[config.mk]
export PLATFORM = asap7
export DESIGN_NAME = gf2m_283_reducer
export DESIGN_NICKNAME = d
export VERILOG_FILES = /design/src/rtl/gf2m_283_reducer.sv
export SDC_FILE = /design/constraint.sdc
export NUM_CORES = 2
export LEC_CHECK = 0
export ABC_AREA = 1
export BUFFER_PORTS_ARGS = -buffer_cell BUFx2_ASAP7_75t_R
export CAP_MARGIN = 20
export CORE_MARGIN = 1
export CORE_UTILIZATION = 45
export CORNER = TC
export CTS_BUF_LIST = BUFx16f_ASAP7_75t_R
export DETAILED_ROUTE_END_ITERATION = 10
export HOLD_SLACK_MARGIN = 12.0
export MAX_ROUTING_LAYER = M5
export PLACE_DENSITY = 0.67
export RECOVER_POWER = 25
export SLEW_MARGIN = 20
export SYNTH_ARGS = -nofsm -noshare
export SYNTH_HDL_FRONTEND = slang
export SYNTH_SLANG_ARGS = --single-unit
[constraint.sdc]
# times in ps, capacitances in fF
create_clock -name clk -period 340 [get_ports clk]
set_clock_uncertainty 10 [all_clocks]
set_input_delay 68 -clock clk [delete_from_list [all_inputs] [get_ports clk]]
set_output_delay 68 -clock clk [all_outputs]
set_load 0.5 [all_outputs]
[src/rtl/gf2m_283_reducer.sv]
// Iterative two-fold reducer modulo the NIST B-283 pentanomial x^283 + x^12 + x^7 + x^5 + 1.
// Takes a 2M-bit carry-less product and delivers the canonical M-bit field element.
module gf2m_283_reducer #(
    parameter int M  = 283,
    parameter int K1 = 12,
    parameter int K2 = 7,
    parameter int K3 = 5
) (
    input  logic             clk,
    input  logic             rst,
    input  logic             in_valid,
    output logic             in_ready,
    input  logic [2*M-1:0]   in_data,
    output logic             out_valid,
    input  logic             out_ready,
    output logic [M-1:0]     out_data,
    output logic             busy
);

    // Two folds are only enough when the taps stay below M/2.
    generate
        if (!(M > K1 && K1 > K2 && K2 > K3 && K3 > 0 && K1 < M / 2)) begin : g_illegal_taps
            $error("gf2m_283_reducer: illegal pentanomial parameters");
        end
    endgenerate

    typedef enum logic [1:0] {IDLE, FOLD1, FOLD2, HOLD} state_t;

    state_t             state;
    logic [2*M-1:0]     acc;
    logic [M+K1-1:0]    h_ext;
    logic [M+K1-1:0]    fold1;
    logic [M-1:0]       h2_ext;
    logic [M-1:0]       fold2;

    always_comb begin
        h_ext  = {{K1{1'b0}}, acc[2*M-1:M]};
        fold1  = {{K1{1'b0}}, acc[M-1:0]} ^ h_ext ^ (h_ext << K3) ^ (h_ext << K2) ^ (h_ext << K1);
        // After the first fold only K1 bits remain above x^(M-1).
        h2_ext = {{(M-K1){1'b0}}, acc[M+K1-1:M]};
        fold2  = acc[M-1:0] ^ h2_ext ^ (h2_ext << K3) ^ (h2_ext << K2) ^ (h2_ext << K1);
    end

    always_ff @(posedge clk) begin
        if (rst) begin
            state     <= IDLE;
            acc       <= '0;
            out_data  <= '0;
            in_ready  <= 1'b1;
            out_valid <= 1'b0;
            busy      <= 1'b0;
        end else begin
            case (state)
                IDLE: begin
                    if (in_valid) begin
                        acc      <= in_data;
                        state    <= FOLD1;
                        in_ready <= 1'b0;
                        busy     <= 1'b1;
                    end
                end
                FOLD1: begin
                    acc   <= {{(M-K1){1'b0}}, fold1};
                    state <= FOLD2;
                end
                FOLD2: begin
                    out_data  <= fold2;
                    out_valid <= 1'b1;
                    state     <= HOLD;
                end
                HOLD: begin
                    if (out_ready) begin
                        state     <= IDLE;
                        out_valid <= 1'b0;
                        busy      <= 1'b0;
                        in_ready  <= 1'b1;
                    end
                end
                default: begin
                    state     <= IDLE;
                    out_valid <= 1'b0;
                    busy      <= 1'b0;
                    in_ready  <= 1'b1;
                end
            endcase
        end
    end

endmodule

==> impl_metrics.yaml <==
outcome:
  outcome: "finished with violations"
  violations: "negative setup slack"
routing:
  drc: 0
  wl_per_cell_um: 2.72
  antenna_left: 0
  first_iter_violations: 829
  vias: 56900
  vias_per_cell: 7.35
  dr.pass1.iters: 5
  wl_um: 21000
clock_tree:
  clk_pin_slew_worst_paths_ps: 17
  clk_latency_ps: 93
  cts_root_buffer: "BUFx16f"
  cts_tree: "done"
  clkSinkCount: 854
  cts-buffers-inserted: 51
  htreeDepth: 2
  cts_buffer_depth: 3
synthesis:
  ys_seq_area_share_pct: 32.9
  synth_fp_nets: 6587
  synth_seq_cells: 854
  synth.top_cells.by_area: "DFFHQNx1 33%, XOR2x2 17%, OA21x2 11%, OAI21x1 8.4%, INVx1 6.3%"
  syn_inst: 6017
  yosysWarningCount: 1
  synth_area_um2: 757
  synth_top_area_share_pct: 32.9
  syn_avg_cell_area_um2: 0.126
  yosys.area.top_type: "DFFHQNx1"
  synth_cell_type_count: 28
grt:
  grtUsageTotal_pct: 17.1
  grt_pass1_wl_um: 30500
  grt_max_degree: 115
  grt.overflow.total: 0
  first_global_vias: 51800
critical_path:
  end_kind: "flip-flop"
  cp_num_buf_inv: 4
  critPathLaunchType: "flip-flop"
  cp_slowest_cell: "DFFHQNx3"
  crit_chain: "BUFx3 -> AO21x2 -> BUFx12f -> BUFx10 -> BUFx6f -> NAND2x1 -> AOI21x1"
  crit_type: "reg2reg"
  cpPeakStageDelay_ps: 71
  worstPathRequired_ps: 401
  cp_top_family: "buffers and inverters"
  critical_path_arrival_ps: 405
  cp_max_fo: 39
job:
  drv_cap: 0
floorplanning:
  die_x_um: 43.0
  initial_core_util_pct: 45.3
  rows: 151
  core-area_um2: 1670
  num_io_pins: 856
  dieArea_um2: 1850
  die_h_um: 43.0
sta:
  setup-tns-final_ps: -18.1
  finalCriticalPeriod_ps: 344
  fin_crit_sh_pct: 101
  setup_violations: 12
  drv_slew: 0
  final.setup.worst_slack_ps: -3.89
  rsz0062_at_grt: "true"
  slew_headroom_pct: 23.3
  hold_slack_ps: 24.9
  timing.fmax_mhz: 2910
  hold_viol_final: 0
  worst_pin_slew_ps: 245
final_layout:
  area_delta_synth_final_pct: 17.9
  drive_above_1_share_pct: 53.2
  diodes: 0
  final_nets: 7895
  post-route-util_pct: 53.4
placement:
  dp_hpwl_um: 15500
  port_buffers: 855
  gp_congestion: 0.648
pwr:
  ir_drop_uv: 5460
  p_leak_nw: 790
  p_per_area_nw_per_um2: 12700
min_path:
  hp-class: "in2reg"
-- cell usage in the layout, fill, tap and decap left out, types with 65 or more instances in the layout --
| cell type | netlist | routed |
|---|---|---|
| AO21x1 | 331 | 331 |
| OAI21x1 | 542 | 542 |
| OA211x2 | 282 | 282 |
| BUFx2 | 290 | 1486 |
| NAND2x1 | 264 | 264 |
| BUFx16f | 0 | 65 |
| OA21x2 | 797 | 797 |
| DFFHQNx1 | 854 | 853 |
| INVx1 | 1095 | 1098 |
| AOI21x1 | 315 | 315 |
| XOR2x2 | 819 | 819 |
| AND2x2 | 267 | 267 |
-- layout make-up --
cell class	count	area, µm²
multi-input cells	3685	429
well taps	378	11.0
repair buffers	1633	134
repair inverters	1	0.0875
flip-flops and latches	854	249
clock buffers	56	18.0
clock inverters	37	3.02
inverters	1099	48.5
fillers	8400	778
-- flip-flops by register name (all words and copies together), names as in the netlist --
register / cells
acc: 566
busy: 1
out_data: 283
in_ready: 1
out_valid: 1
state: 2
-- Yosys cell counts --
library cell  count
DFFHQNx1        854
NAND2x1         264
XOR2x2          819
OAI21x1         542
INVx1          1095
NOR3x1            2
OR4x1             1
INVx2             2
AND2x2          267
BUFx12f           2
AO21x1          331
NOR2x1           14
OA211x2         282
AO21x2            1
AOI21x1         315
OR3x1             1
BUFx2           290
BUFx3            61
BUFx4f            2
OR2x2             7
NAND2x2           1
AO22x1            9
OAI22x1           5
OA21x2          797
BUFx6f           24
INVx3             2
AND3x1            9
XNOR2x2          18
-- worst min-delay path: cells and delay by family --
family,cells,cell delay (ps)
AO/OA/AOI/OAI,2,50
buffers and inverters,1,15
-- power breakdown --
part           switching, mW  internal, mW
clock                   1.16          1.17
combinational           2.29          2.73
sequential             0.383          3.62
total                   3.83          7.52
-- cell families after synthesis --
family / synth area share, %
AOI/OAI and AO/OA: 32.4
xor gates and xnor gates: 17.7
buffers and inverters: 10.4
DFF: 32.9
and+or+nand+nor: 6.57
-- what timing repair did --
action,4_1_cts,5_1_grt
setup buffers,3,11
gates cloned,0,8
resized for setup,0,18
pin swaps,1,10
setup endpoints to repair,39,270
hold buffers,632,0
endpoints found under the hold margin,507,0
-- path summary, 6_finish.rpt --
check | cells after the start | slack [ps] | end | start
setup / recovery | 7 | -4 | acc[202] | state[0]
hold / removal | 3 | 25 | acc[363] | in_data[363]
setup reg to reg | 7 | -4 | acc[202] | state[0]
hold reg to reg | 1 | 43 | busy | busy
-- routing by layer --
layer	up-vias	GRT usage (%)	wire length, µm
M1	21800	-	-
M2	31200	31.1	8020
M3	3224	26.5	10000
M4	653	3.27	2160
M5	0	3.12	859
M6	0	-	0
M7	-	-	0
-- through the flow --
| stage | std cells | setup slack, ps | area (µm²) | total power [mW] |
|---|---|---|---|---|
| after detailed placement | 6989 | 6.79 | 818 | 8.93 |
| after floorplan | 6017 | 64.3 | 757 | 8.21 |
| final | 7743 | -3.89 | 893 | 11.4 |
| after CTS | 7717 | 0.313 | 886 | 11.3 |
| after global placement | 6988 | 2.01 | 818 | 8.88 |
| after global routing | 7743 | -7.53 | 893 | 11.7 |
Note: power is estimated with default switching activity, not from simulation.
